[config.mk]
export PLATFORM = ihp-sg13g2
export DESIGN_NAME = strobe_arbiter
export DESIGN_NICKNAME = d
export VERILOG_FILES = /design/src/rtl/strobe_arbiter.sv
export SDC_FILE = /design/constraint.sdc
export NUM_CORES = 1
export LEC_CHECK = 0
export ABC_AREA = 1
export BUFFER_PORTS_ARGS = -buffer_cell sg13g2_buf_2
export CORE_MARGIN = 25
export CORE_UTILIZATION = 47
export DETAILED_ROUTE_END_ITERATION = 10
export HOLD_SLACK_MARGIN = 0.08
export PLACE_DENSITY = 0.84
export SETUP_SLACK_MARGIN = 0.4
export SYNTH_ARGS = -nofsm -noshare
export SYNTH_HDL_FRONTEND = slang
export SYNTH_SLANG_ARGS = --single-unit
[constraint.sdc]
create_clock -name clk -period 1.2 [get_ports clk]
set_input_delay 0.24 -clock clk [delete_from_list [all_inputs] [get_ports clk]]
set_output_delay 0.24 -clock clk [all_outputs]
set_load 0.01 [all_outputs]
[src/rtl/strobe_arbiter.sv]
// Round-robin arbiter sharing one toggle-flag strobe crossing between NUM_REQ requesters.
// Strobes are spaced by an optional return ack (with timeout) plus a fixed holdoff.
module strobe_arbiter #(
    parameter int unsigned NUM_REQ = 4,
    parameter int unsigned WIDTH   = 8,
    parameter int unsigned ID_W    = 2,
    parameter int unsigned GAP     = 4,
    parameter int unsigned USE_ACK = 1,
    parameter int unsigned TIMEOUT = 16
) (
    input  logic                     clk,
    input  logic                     reset_n,
    input  logic [NUM_REQ-1:0]       req_valid,
    input  logic [NUM_REQ*WIDTH-1:0] req_data,
    output logic [NUM_REQ-1:0]       req_ready,
    output logic                     strobe_out,
    output logic [ID_W+WIDTH-1:0]    data_out,
    input  logic                     ack_in,
    output logic                     busy,
    output logic                     timeout_err,
    output logic [ID_W-1:0]          last_grant
);

    localparam int unsigned CntMax = (TIMEOUT > GAP) ? TIMEOUT : GAP;
    localparam int unsigned CntW   = $clog2(CntMax + 1);

    typedef enum logic [1:0] {StIdle, StIssue, StWaitAck, StHoldoff} state_e;

    state_e                state_q, state_d;
    logic [ID_W-1:0]       rr_q, rr_d;
    logic [ID_W-1:0]       last_grant_q, last_grant_d;
    logic [ID_W+WIDTH-1:0] data_q, data_d;
    logic [CntW-1:0]       cnt_q, cnt_d;
    logic                  timeout_q, timeout_d;

    logic [ID_W-1:0]       grant, grant_next, idx;
    logic                  any_valid;
    logic [WIDTH-1:0]      payload [NUM_REQ];

    for (genvar i = 0; i < NUM_REQ; i++) begin : gen_payload
        assign payload[i] = req_data[i*WIDTH +: WIDTH];
    end

    // First valid requester at or after the rr pointer, wrapping modulo NUM_REQ.
    always_comb begin : arbitrate
        grant      = '0;
        grant_next = '0;
        any_valid  = 1'b0;
        idx        = '0;
        for (int unsigned i = 0; i < NUM_REQ; i++) begin
            idx = ID_W'((32'(rr_q) + i) % NUM_REQ);
            if (!any_valid && req_valid[idx]) begin
                any_valid  = 1'b1;
                grant      = idx;
                grant_next = ID_W'((32'(rr_q) + i + 1) % NUM_REQ);
            end
        end
    end

    always_ff @(posedge clk) begin : state_reg
        if (!reset_n) begin
            state_q      <= StIdle;
            rr_q         <= '0;
            last_grant_q <= '0;
            data_q       <= '0;
            cnt_q        <= '0;
            timeout_q    <= 1'b0;
        end else begin
            state_q      <= state_d;
            rr_q         <= rr_d;
            last_grant_q <= last_grant_d;
            data_q       <= data_d;
            cnt_q        <= cnt_d;
            timeout_q    <= timeout_d;
        end
    end

    always_comb begin : next_state
        state_d      = state_q;
        rr_d         = rr_q;
        last_grant_d = last_grant_q;
        data_d       = data_q;
        cnt_d        = cnt_q;
        timeout_d    = 1'b0;
        unique case (state_q)
            StIdle: begin
                if (any_valid) begin
                    state_d      = StIssue;
                    rr_d         = grant_next;
                    last_grant_d = grant;
                    data_d       = {grant, payload[grant]};
                end
            end
            StIssue: begin
                state_d = (USE_ACK != 0) ? StWaitAck : StHoldoff;
                cnt_d   = '0;
            end
            StWaitAck: begin
                // An ack on the final wait cycle still counts as a clean ack.
                if (ack_in) begin
                    state_d = StHoldoff;
                    cnt_d   = '0;
                end else if (cnt_q == CntW'(TIMEOUT - 1)) begin
                    state_d   = StHoldoff;
                    cnt_d     = '0;
                    timeout_d = 1'b1;
                end else begin
                    cnt_d = cnt_q + CntW'(1);
                end
            end
            StHoldoff: begin
                if (cnt_q == CntW'(GAP - 1)) begin
                    state_d = StIdle;
                    cnt_d   = '0;
                end else begin
                    cnt_d = cnt_q + CntW'(1);
                end
            end
            default: state_d = StIdle;
        endcase
    end

    always_comb begin : outputs
        req_ready = '0;
        if (reset_n && state_q == StIdle && any_valid) begin
            req_ready[grant] = 1'b1;
        end
        strobe_out = (state_q == StIssue);
        busy       = (state_q != StIdle);
    end

    assign data_out    = data_q;
    assign timeout_err = timeout_q;
    assign last_grant  = last_grant_q;

endmodule

## Word-level counts from Yosys, hierarchy flattened

Index checks and enable logic that the tools add are counted.

| storage, ports and cells | value |
|---|---|
| flip-flop bits (word level) | 22 |
| input bits | 39 |
| output and inout port bits | 19 |
| word-level logic and storage cells | 82 |

| operators by class | value |
|---|---|
| add/sub/neg operators | 7 |
| $lt $le $gt $ge | 7 |
| equal/unequal tests | 8 |
| multiplexer cells | 36 |
| bitwise operators | 3 |
| reduce and logical (&&, ||, !) cells | 15 |

Operators by type and width:

| operator | number |
|---|---|
| 2-bit 2-to-1 mux | 12 |
| 8-bit binary-select mux with 2-bit select | 1 |
| 8-bit 2-to-1 mux | 2 |
| 2-bit by 3-bit < comparator with 1-bit output, second input constant | 5 |
| 5-bit 2-to-1 mux | 3 |
| 5-bit one-hot mux with 3 select lines | 1 |
| 1-bit 2-to-1 mux | 10 |
| 2-bit by 1-bit adder with 2-bit output, second input constant | 4 |
| 1-bit binary-select mux with 2-bit select | 4 |
| 2-bit one-hot mux with 4 select lines | 1 |
| 1-bit logical AND | 6 |
| 5-bit by 1-bit adder with 5-bit output, second input constant | 1 |
| 5-bit by 2-bit == test with 1-bit output, second input constant | 1 |
| 5-bit by 4-bit == test with 1-bit output, second input constant | 1 |
| 2-bit adder, second input constant | 2 |
| 2-bit == test, second input constant | 2 |
| 4-bit 2-to-1 mux | 1 |
| 2-bit inequality test, second input constant | 2 |
| 3-bit greater-or-equal comparator, second input constant | 1 |
| 1-bit zero test | 3 |
| 3-bit inequality test, second input constant | 1 |
| 2-bit inverter with 3-bit output | 1 |
| 3-bit AND reduction | 1 |
| 3-bit nonzero test | 1 |
| other kinds (8) | 9 |

## Longest topological paths before layout

Gate-level depths: netlist of run 1.

| logic depth | value |
|---|---|
| depth in word-level cells | 17 |
| depth in mapped cells | 14 |
| mapped depth without buffers | 14 |

## Worst setup path after synthesis of run 1

Ideal clock, no wire load.

| timing path | value |
|---|---|
| kind | reg-to-output |
| start | register rr_q[0] |
| end | output port req_ready[1] |
| data arrival time | 1119 ps |
| required time | 960 ps |
| setup slack | -159 ps |
| cell stages (with the launch flop) | 10 |
| path buffers | 2 |
| cell sequence | dfrbpq_1 buf_8 xnor2_1 nor2_1 o21ai_1 nand2_1 inv_1 nand2_2 buf_4 nor3_1 |

| between the ends | value |
|---|---|
| word-level cells in the longest chain between the ends | 17 |
| elaborated cells on any way between the ends | 32 |

RTL lines:

| element | RTL line | RTL |
|---|---|---|
| start, declared | 30 | `logic [ID_W-1:0] rr_q, rr_d;` |
| start signal, assigned | 70 | `rr_q <= rr_d;` |
| parallel branches: the longest is 16 deep, another holds 2-bit by 3-bit < comparator with 1-bit output | n/a |  |
| 4-bit 2-to-1 mux (*) | 125 | `if (reset_n && state_q == StIdle && any_valid) begin` |
| end, declared | 15 | `output logic [NUM_REQ-1:0] req_ready,` |

Every way passes the cells marked *. The select of a mux whose other input is x is not followed.

## Worst setup path after layout of run 1

| timing path | value |
|---|---|
| start | register rr_q[0] |
| end | register rr_q[1] |

| between the ends | value |
|---|---|
| word-level cells in the longest chain between the ends | 13 |
| elaborated cells on any way between the ends | 29 |

RTL lines:

| element |
|---|
| parallel branches: the longest is 13 deep, another holds 2-bit by 1-bit adder with 2-bit output |

Parallel ways; which one is timed is not known. The select of a mux whose other input is x is not followed.
A chain may end at the register's enable or synchronous reset.

==> flow_metrics.py, run 1 <==
metrics = {
    "outcome": {
        "status": "complete, but fails checks",
        "violations": "setup timing",
    },
    "yosys": {
        "yosysMostFrequentCell": "nand2_1",
        "synth_largest_area_cell": "dfrbpq_1",
        "avgSynthCellArea_sq_um": 11.8,
        "syn_inst": 237,
        "synth_area_sq_um": 2790,
        "yosys_warnings": 1,
        "synth_area_leaders": "dfrbpq_1, nand3_1, nand2_1",
        "synth_ff_type": "dfrbpq_1",
        "synth_commonest_cells": "nand2_1, nand3_1, nor2_1",
        "ys_types": 24,
        "yosysSeqAreaShare_pct": 35.2,
        "yosys_register_bits": 20,
        "synth_top_area_share_pct": 35.2,
    },
    "sta": {
        "relSlewSlack_pct": 93.0,
        "tns_ns": -5.67,
        "fin_skew_ns": 0.00507,
        "rsz0062_at_grt": "true",
        "period_minus_slack_ns": 1.67,
        "drv_fanout": 0,
        "drv_slew": 0,
        "fin_ws_ns": -0.473,
        "hold_violations": 0,
        "timing.fmax_mhz": 598,
        "setup_viol": 16,
        "finalCritPeriodShare_pct": 139,
        "tightest_slew_ns": 0.176,
    },
    "floorplan": {
        "initial_core_util_pct": 50.8,
        "tap_cells": 0,
        "design.die.area_sq_um": 16100,
        "core_sq_um": 5480,
        "io_pins": 58,
        "die_w_um": 127,
        "dieHeight_um": 127,
        "num_rows": 19,
    },
    "clocking": {
        "cts_tree": "done",
        "clkTransAtPathRegs_ns": 0.04,
        "cts_sinks": 20,
        "cts_max_level": 2,
        "clockBufferDepth": 2,
        "clk_latency_ns": 0.18,
        "cts_inserted_buffers": 5,
        "cts-root-buf": "buf_4",
        "ctsHoldBuffers": 0,
    },
    "drt": {
        "wl_um": 9470,
        "routedWlPerCell_um": 22.6,
        "dr_wl_metal3_um": 3780,
        "antenna_left": 0,
        "route.detailed.drc": 0,
        "wl_metal2_um": 4720,
        "wl_metal4_um": 978,
        "viasPerCell": 5.45,
        "dr.first_iter.drc_count": 143,
        "first_pass_iters": 4,
        "num_vias": 2291,
    },
    "worst_setup_path": {
        "rr_startpoint": "rr_q[0]",
        "crit_required_ns": 1.27,
        "ff2ff_path_depth": 16,
        "start_kind": "register",
        "path_max_fanout": 5,
        "critical_path.startpoint": "rr_q[0]",
        "arrival_ns": 1.74,
        "critPathCaptureType": "register",
        "crit_type": "register to register",
    },
    "pwr": {
        "power_w": 0.00576,
        "switching_share_pct": 40.6,
        "pwr-share-comb_pct": 71.2,
        "p_clk_share_pct": 5.6,
        "static-leakage-power_nw": 94.6,
        "pwr-share-seq_pct": 23.2,
        "p_switching_w": 0.00234,
        "vdd_drop_max_mv": 14.8,
        "p_int_w": 0.00342,
        "power.density_nw_per_um2": 1220,
    },
    "cells_and_area": {
        "multi_input_area_sq_um": 1760,
        "final_layout_size_suffix_gt1_share_pct": 37.6,
        "fillCellCount": 187,
        "syn2layout_area_growth_pct": 68.9,
        "seq_area_sq_um": 985,
        "final_cell_area_sq_um": 4700,
        "final_nets": 459,
        "diodes": 0,
    },
    "min_path": {
        "hold_path_class": "primary input to register",
        "hp-start": "ack_in",
        "whs_path_depth": 4,
    },
    "placement": {
        "dp_hpwl_um": 5930,
        "io_buffers": 57,
        "gp_congestion": 0.555,
        "place_ws_ns": -0.243,
        "postPlaceCellArea_sq_um": 3830,
    },
    "grt": {
        "grt_max_degree": 9,
        "grt_pass1_vias": 2049,
        "grtUsageTotal_pct": 7.41,
        "antenna_found_initial": 0,
        "grt_overflow": 0,
        "grt_pass1_wl_um": 13300,
    },
    "run": {
        "drv_cap": 0,
    },
}
==> metrics by stage <==
stage	hold slack, ns	instances	util, %
after floorplan	0.290	256	-
after global placement	0.306	350	69.9
after detailed placement	0.308	350	69.9
after CTS	0.278	401	80.9
after global routing	0.298	420	85.8
final	0.296	420	85.8
==> metal layers <==
layer	track usage [%]	share of wire (%)
Metal5	0	0
Metal3	10.7	40
Metal2	19.8	50
Metal4	0.261	10
==> layout by cell type, fill, tap and decap left out <==
cell type | synthesis | final
nand2_2 | 5 | 32
a221oi_1 | 2 | 2
nor2b_2 | 0 | 1
a21oi_1 | 18 | 14
nor2_1 | 30 | 19
nand3_1 | 35 | 35
dfrbpq_2 | 0 | 3
nor2_2 | 3 | 14
nand2_1 | 43 | 16
o21ai_1 | 10 | 10
nor3_1 | 6 | 2
xnor2_1 | 2 | 2
buf_8 | 1 | 13
a21oi_2 | 0 | 4
inv_1 | 26 | 20
nor3_2 | 0 | 4
a22oi_1 | 2 | 2
nor2b_1 | 19 | 18
inv_4 | 0 | 2
dfrbpq_1 | 20 | 17
tiehi | 1 | 20
a21o_1 | 2 | 2
inv_8 | 0 | 1
nand2b_1 | 1 | 1
buf_4 | 1 | 6
nand4_1 | 2 | 2
buf_1 | 5 | 79
xor2_1 | 1 | 1
inv_2 | 1 | 4
buf_2 | 1 | 74
==> state kept, by name, summed over array words and instances, names as in the netlist <==
| signal | cells |
|---|---|
| rr_q | 2 |
| data_out | 8 |
| state_q | 2 |
| cnt_q | 5 |
| last_grant | 2 |
| timeout_err | 1 |
==> kinds of logic after synthesis <==
group / Yosys count / synth area share, %
and+or+nand+nor: 144 / 42.8
buffers and inverters: 35 / 8.34
AOI/OAI and AO/OA: 34 / 11.9
DFF: 20 / 35.2
xor gates and xnor gates: 3 / 1.56
other: 1 / 0.261
==> worst max-delay path: stages, from the launching register on <==
cell and delay [ns]:
dfrbpq_2 0.26, buf_8 0.11, xor2_1 0.12, buf_1 0.09, buf_1 0.07, buf_1 0.08
buf_1 0.08, buf_1 0.08, buf_1 0.06, buf_1 0.07, buf_2 0.08, buf_1 0.06
buf_1 0.07, buf_1 0.08, a22oi_1 0.08, a21oi_1 0.09, a21o_1 0.08
==> cell type report <==
class / count / share of cell area, %
tie cells: 20 / 3.09
clock buffers: 7 / 1.85
flip-flops and latches: 20 / 20.9
multi-input cells: 181 / 37.4
inverters: 27 / 3.78
repair buffers: 165 / 33.0
==> what timing repair did <==
item | 4_1_cts | 5_1_grt
endpoints found under the hold margin | 0 | 0
setup endpoints to repair | 24 | 25
pin swaps | 31 | 30
setup buffers | 44 | 19
resized for setup | 40 | 29
==> power by group through the flow <==
| stage | registers (W) | logic, W | clock network, W |
|---|---|---|---|
| floorplan | 0.00134 | 0.00175 | 0 |
| global placement | 0.00133 | 0.00268 | 0 |
| detailed placement | 0.00133 | 0.00273 | 0 |
| CTS | 0.00132 | 0.00355 | 0.000323 |
| global route | 0.00135 | 0.00446 | 0.000357 |
| finish | 0.00133 | 0.00410 | 0.000323 |
==> worst paths after layout <==
check,endpoint,slack (ns)
max reg2reg,rr_q[1],-0.47
min,timeout_err,0.30
min reg2reg,cnt_q[2],0.34
max,rr_q[1],-0.47
Note: power is estimated with default switching activity, not from simulation.
==> inputs of run 2 (changes only) <==
- RECOVER_POWER: default -> 100
==> run 2 against run 1 <==
  * The flow still finishes with violations (setup timing)
  * Count of clock-buffer cells in the layout unchanged
  * Wire length shrank 0.46%
  * Die area stayed put
  * Non-clock buffer count did not move
  * Largest cell class unchanged
==> flow_metrics.py, run 2 (same netlist as run 1, synthesis figures left out) <==
metrics = {
    "floorplan": {
        "tap_cells": 0,
        "die_w_um": 127,
        "io_pins": 58,
        "dieHeight_um": 127,
        "core_sq_um": 5480,
        "design.die.area_sq_um": 16100,
        "initial_core_util_pct": 50.8,
        "num_rows": 19,
    },
    "worst_setup_path": {
        "rr_startpoint": "rr_q[0]",
        "critPathCaptureType": "primary output",
        "path_max_fanout": 5,
        "critical_path.startpoint": "rr_q[0]",
        "crit_required_ns": 0.96,
        "start_kind": "register",
        "arrival_ns": 1.44,
        "crit_type": "register to primary output",
    },
    "cells_and_area": {
        "layout_commonest_cell": "buf_1",
        "multi_input_area_sq_um": 1730,
        "fillCellCount": 208,
        "final_cell_mix": "buf_1, buf_2, nand3_1",
        "final_layout_size_suffix_gt1_share_pct": 32.6,
        "syn2layout_area_growth_pct": 66.5,
        "diodes": 0,
        "seq_area_sq_um": 985,
        "largest_reg_flops": 8,
        "final_cell_area_sq_um": 4640,
        "stdcell_count": 420,
        "final_nets": 459,
    },
    "placement": {
        "dp_cells": 350,
        "place_ws_ns": -0.243,
        "postPlaceCellArea_sq_um": 3830,
        "gp_congestion": 0.555,
        "dp_hpwl_um": 5930,
        "io_buffers": 57,
    },
    "grt": {
        "grt_pass1_vias": 2049,
        "antenna_found_initial": 0,
        "grtUsageTotal_pct": 7.41,
        "grt_pass1_wl_um": 13300,
        "grt_max_degree": 9,
        "grt_overflow": 0,
    },
    "drt": {
        "first_pass_iters": 4,
        "num_vias": 2298,
        "dr.first_iter.drc_count": 150,
        "viasPerCell": 5.47,
        "wl_um": 9430,
        "route.detailed.drc": 0,
        "antenna_left": 0,
        "routedWlPerCell_um": 22.5,
    },
    "clocking": {
        "cts-root-buf": "buf_4",
        "clkTransAtPathRegs_ns": 0.04,
        "cts_sinks": 20,
        "clockBufferDepth": 2,
        "cts_max_level": 2,
        "cts_tree": "done",
        "cts_inserted_buffers": 5,
        "clk_latency_ns": 0.19,
    },
    "min_path": {
        "hold_path_class": "primary input to register",
        "hp-start": "ack_in",
    },
    "pwr": {
        "vdd_drop_max_mv": 14.8,
        "static-leakage-power_nw": 94.0,
        "power.density_nw_per_um2": 1230,
    },
    "outcome": {
        "violations": "setup timing",
        "status": "complete, but fails checks",
    },
    "sta": {
        "hold_violations": 0,
        "fin_skew_ns": 0.00508,
        "timing.fmax_mhz": 595,
        "drv_slew": 0,
        "relSlewSlack_pct": 91.2,
        "whs_ns": 0.305,
        "tns_ns": -5.88,
        "setup_viol": 17,
        "fin_ws_ns": -0.481,
        "rsz0062_at_grt": "true",
        "tightest_slew_ns": 0.222,
        "period_minus_slack_ns": 1.68,
        "finalCritPeriodShare_pct": 140,
        "drv_fanout": 0,
    },
    "run": {
        "drv_cap": 0,
    },
}
==> run 2: cell types whose count changed in the layout (fill, tap and decap cells not counted), moves of 2 or more <==
cell    change
buf_1      +16
nor2_1      +2
nor2_2      -2
buf_2      -15
==> run 2: what timing repair did <==
item                                   CTS  global route
endpoints found under the hold margin    0             0
pin swaps                               31            30
hold buffers                             0             0
resized for setup                       40            29
setup buffers                           44            19
setup endpoints to repair               24            25
==> run 2: metal layers <==
layer | up-vias | wire length, um | global-route usage, %
Metal1 | 1130 | - | -
Metal2 | 1020 | 4720 | 19.8
Metal3 | 148 | 3820 | 10.7
Metal4 | 0 | 883 | 0.261
Metal5 | - | 0 | 0
==> run 2: path summary, 6_finish.rpt <==
check | endpoint | slack, ns | depth (start not counted)
hold / removal | timeout_err | 0.31 | 4
setup reg to reg | rr_q[1] | -0.47 | 16
hold reg to reg | cnt_q[2] | 0.34 | 2
setup / recovery | req_ready[3] | -0.48 | 10
==> run 2: layout make-up <==
class	instances	share of cell area [%]
clock buffers	7	1.88
inverters	27	3.83
multi-input cells	181	37.4
flip-flops and latches	20	21.2
tie cells	20	3.13
repair buffers	165	32.5
==> run 2: where the power goes <==
| part | switching [W] | internal (W) |
|---|---|---|
| logic | 0.00207 | 0.00197 |
| clock network | 0.000151 | 0.000172 |
| registers | 0.000114 | 0.00121 |
==> run 2: worst max-delay path, stage by stage, from the launching register on <==
cell	delay (ns)
dfrbpq_2	0.25
buf_8	0.10
xor2_1	0.10
buf_1	0.09
nand2_2	0.06
nand3_1	0.17
nand3_1	0.09
nand2_2	0.11
buf_2	0.11
nor3_2	0.07
buf_2	0.10
==> run 2: metrics by stage <==
step	power, W	util [%]
finish	0.00570	84.6
global route	0.00609	84.6
CTS	0.00520	80.9
detailed placement	0.00406	69.9
global placement	0.00401	69.9
floorplan	0.00309	-
==> inputs of run 3 (changes only) <==
- SKIP_CTS_REPAIR_TIMING: default -> 1
==> run 3 against run 2 <==
  * The flow still finishes with violations (setup timing)
  * Clock power fell by 3%
  * Via count fell by 14%
  * Core utilization fell by 5.7 points
  * Non-clock buffer count fell by 37
  * First-iteration DRC count fell by 39%
  * Fmax rose by 4.0%
  * Register-to-register slack improved by 0.14 ns
  * Final cell count fell by 8.8%
  * Power fell by 12%
  * Clock skew fell by 0.0019 ns
  * Count of clock-buffer cells in the layout did not move
  * Wire length fell by 16%
==> flow_metrics.py, run 3 (same netlist as run 1, synthesis figures left out) <==
metrics = {
    "worst_setup_path": {
        "cp.buffers_inverters": 3,
        "arrival_ns": 1.38,
        "crit_slowest_cell": "dfrbpq_2",
        "critPathTopFamily": "simple AND/OR/NAND/NOR gates",
        "crit_type": "register to primary output",
        "crit_chain": "xnor2_1 -> buf_2 -> nand2_2 -> nand3_1 -> nand3_1 -> nand2_2 -> buf_8 -> nor3_2 -> buf_2",
        "crit_required_ns": 0.96,
        "ff2ff_path_depth": 15,
        "start_kind": "register",
        "path_depth": 9,
        "critPathCaptureType": "primary output",
        "cpPeakStageDelay_ns": 0.23,
        "path_max_fanout": 5,
    },
    "clocking": {
        "cts_max_level": 2,
        "cts_inserted_buffers": 5,
        "clockBufferDepth": 2,
        "clk_latency_ns": 0.18,
        "cts_sinks": 20,
        "cts_tree": "done",
        "clkTransAtPathRegs_ns": 0.04,
        "cts-root-buf": "buf_4",
    },
    "pwr": {
        "pwr-share-seq_pct": 26.2,
        "vdd_drop_max_mv": 18.1,
        "switching_share_pct": 40.0,
        "p_int_w": 0.00302,
        "p_clk_share_pct": 6.2,
        "static-leakage-power_nw": 101,
        "p_switching_w": 0.00201,
        "power.density_nw_per_um2": 1160,
        "pwr-share-comb_pct": 67.6,
    },
    "sta": {
        "setup_viol": 16,
        "whs_ns": 0.305,
        "timing.fmax_mhz": 618,
        "drv_fanout": 0,
        "fin_skew_ns": 0.00314,
        "fin_ws_ns": -0.417,
        "period_minus_slack_ns": 1.62,
        "hold_violations": 0,
        "rsz0062_at_grt": "true",
        "relSlewSlack_pct": 91.1,
        "finalCritPeriodShare_pct": 135,
        "tightest_slew_ns": 0.223,
        "drv_slew": 0,
    },
    "cells_and_area": {
        "fin_util_pct": 78.9,
        "final_cell_mix": "buf_1, buf_2, nand3_1",
        "final_layout_size_suffix_gt1_share_pct": 32.9,
        "stdcell_count": 383,
        "layout_commonest_cell": "buf_1",
        "final_nets": 422,
        "syn2layout_area_growth_pct": 55.4,
        "diodes": 0,
        "largest_reg_flops": 8,
    },
    "drt": {
        "wl_metal2_um": 4230,
        "wl_metal4_um": 306,
        "routedWlPerCell_um": 20.7,
        "route.detailed.drc": 0,
        "first_pass_iters": 4,
        "num_vias": 1975,
        "dr.first_iter.drc_count": 92,
        "viasPerCell": 5.16,
        "dr_wl_metal3_um": 3390,
        "wl_um": 7930,
        "antenna_left": 0,
    },
    "min_path": {
        "hold_path_class": "primary input to register",
        "whs_path_depth": 4,
    },
    "grt": {
        "grt_max_degree": 9,
        "grt_pass1_wl_um": 10900,
        "grt_overflow": 0,
        "grtUsageTotal_pct": 6.04,
        "grt_pass1_vias": 1791,
        "antenna_found_initial": 0,
    },
    "placement": {
        "dp_cells": 350,
        "dp_hpwl_um": 5930,
        "gp_congestion": 0.555,
        "io_buffers": 57,
    },
    "outcome": {
        "status": "complete, but fails checks",
        "violations": "setup timing",
    },
    "floorplan": {
        "die_w_um": 127,
        "tap_cells": 0,
        "num_rows": 19,
        "initial_core_util_pct": 50.8,
        "io_pins": 58,
        "core_sq_um": 5480,
        "design.die.area_sq_um": 16100,
        "dieHeight_um": 127,
    },
    "run": {
        "drv_cap": 0,
    },
}
run 3: cell count changes in the layout (fill, tap and decap cells not counted), moves of 2 or more:
cell,before,now
a21oi_2,3,1
buf_2,59,53
a21oi_1,15,17
buf_1,95,64
run 3: cell type report:
class | count | area (sq um)
tie | 20 | 145
multi-input combinational | 181 | 1710
timing repair buffer | 128 | 1220
fill | 262 | 1150
sequential | 20 | 985
clock buffer | 7 | 87.1
inverter | 27 | 176
run 3: worst reg2reg max path, stage delays in order (launching register included):
cell	delay (ns)
dfrbpq_2	0.23
buf_2	0.10
nand2_1	0.04
nand2_2	0.06
nand2_2	0.05
inv_2	0.04
nor2_2	0.10
buf_1	0.10
nand3_1	0.10
nand2_2	0.11
buf_8	0.10
buf_1	0.10
nand3_1	0.12
nand3_1	0.08
nor2b_1	0.04
nor2_1	0.05
run 3: final timing paths:
check	start	end	slack [ns]
worst max register to register	rr_q[0]	data_out[3]	-0.33
worst max-delay path	rr_q[0]	req_ready[3]	-0.42
worst min-delay path	ack_in	timeout_err	0.30
worst min register to register	cnt_q[2]	cnt_q[2]	0.32
run 3: routing by layer:
layer | vias to the layer above | global-route usage (%) | part of all wire, %
Metal5 | - | 0 | 0
Metal4 | 0 | 0.0871 | 3.9
Metal3 | 68 | 9.86 | 43
Metal1 | 1062 | - | -
Metal2 | 845 | 14.8 | 53
run 3: power by group through the flow:
stage | logic (W) | registers, W | clock network, W
final | 0.00340 | 0.00132 | 0.000313
after floorplan | 0.00175 | 0.00134 | 0
after global routing | 0.00374 | 0.00134 | 0.000351
after CTS | 0.00275 | 0.00132 | 0.000323
after global placement | 0.00268 | 0.00133 | 0
after detailed placement | 0.00273 | 0.00133 | 0
run 3: through the flow:
step / area [sq um] / TNS [ns] / power, W / setup slack, ns
floorplan: 3040 / -0.425 / 0.00309 / -0.0498
CTS: 3920 / -3.74 / 0.00439 / -0.441
global route: 4330 / -6.28 / 0.00543 / -0.503
global placement: 3830 / -2.32 / 0.00401 / -0.210
detailed placement: 3830 / -2.86 / 0.00406 / -0.243
finish: 4330 / -4.51 / 0.00503 / -0.417
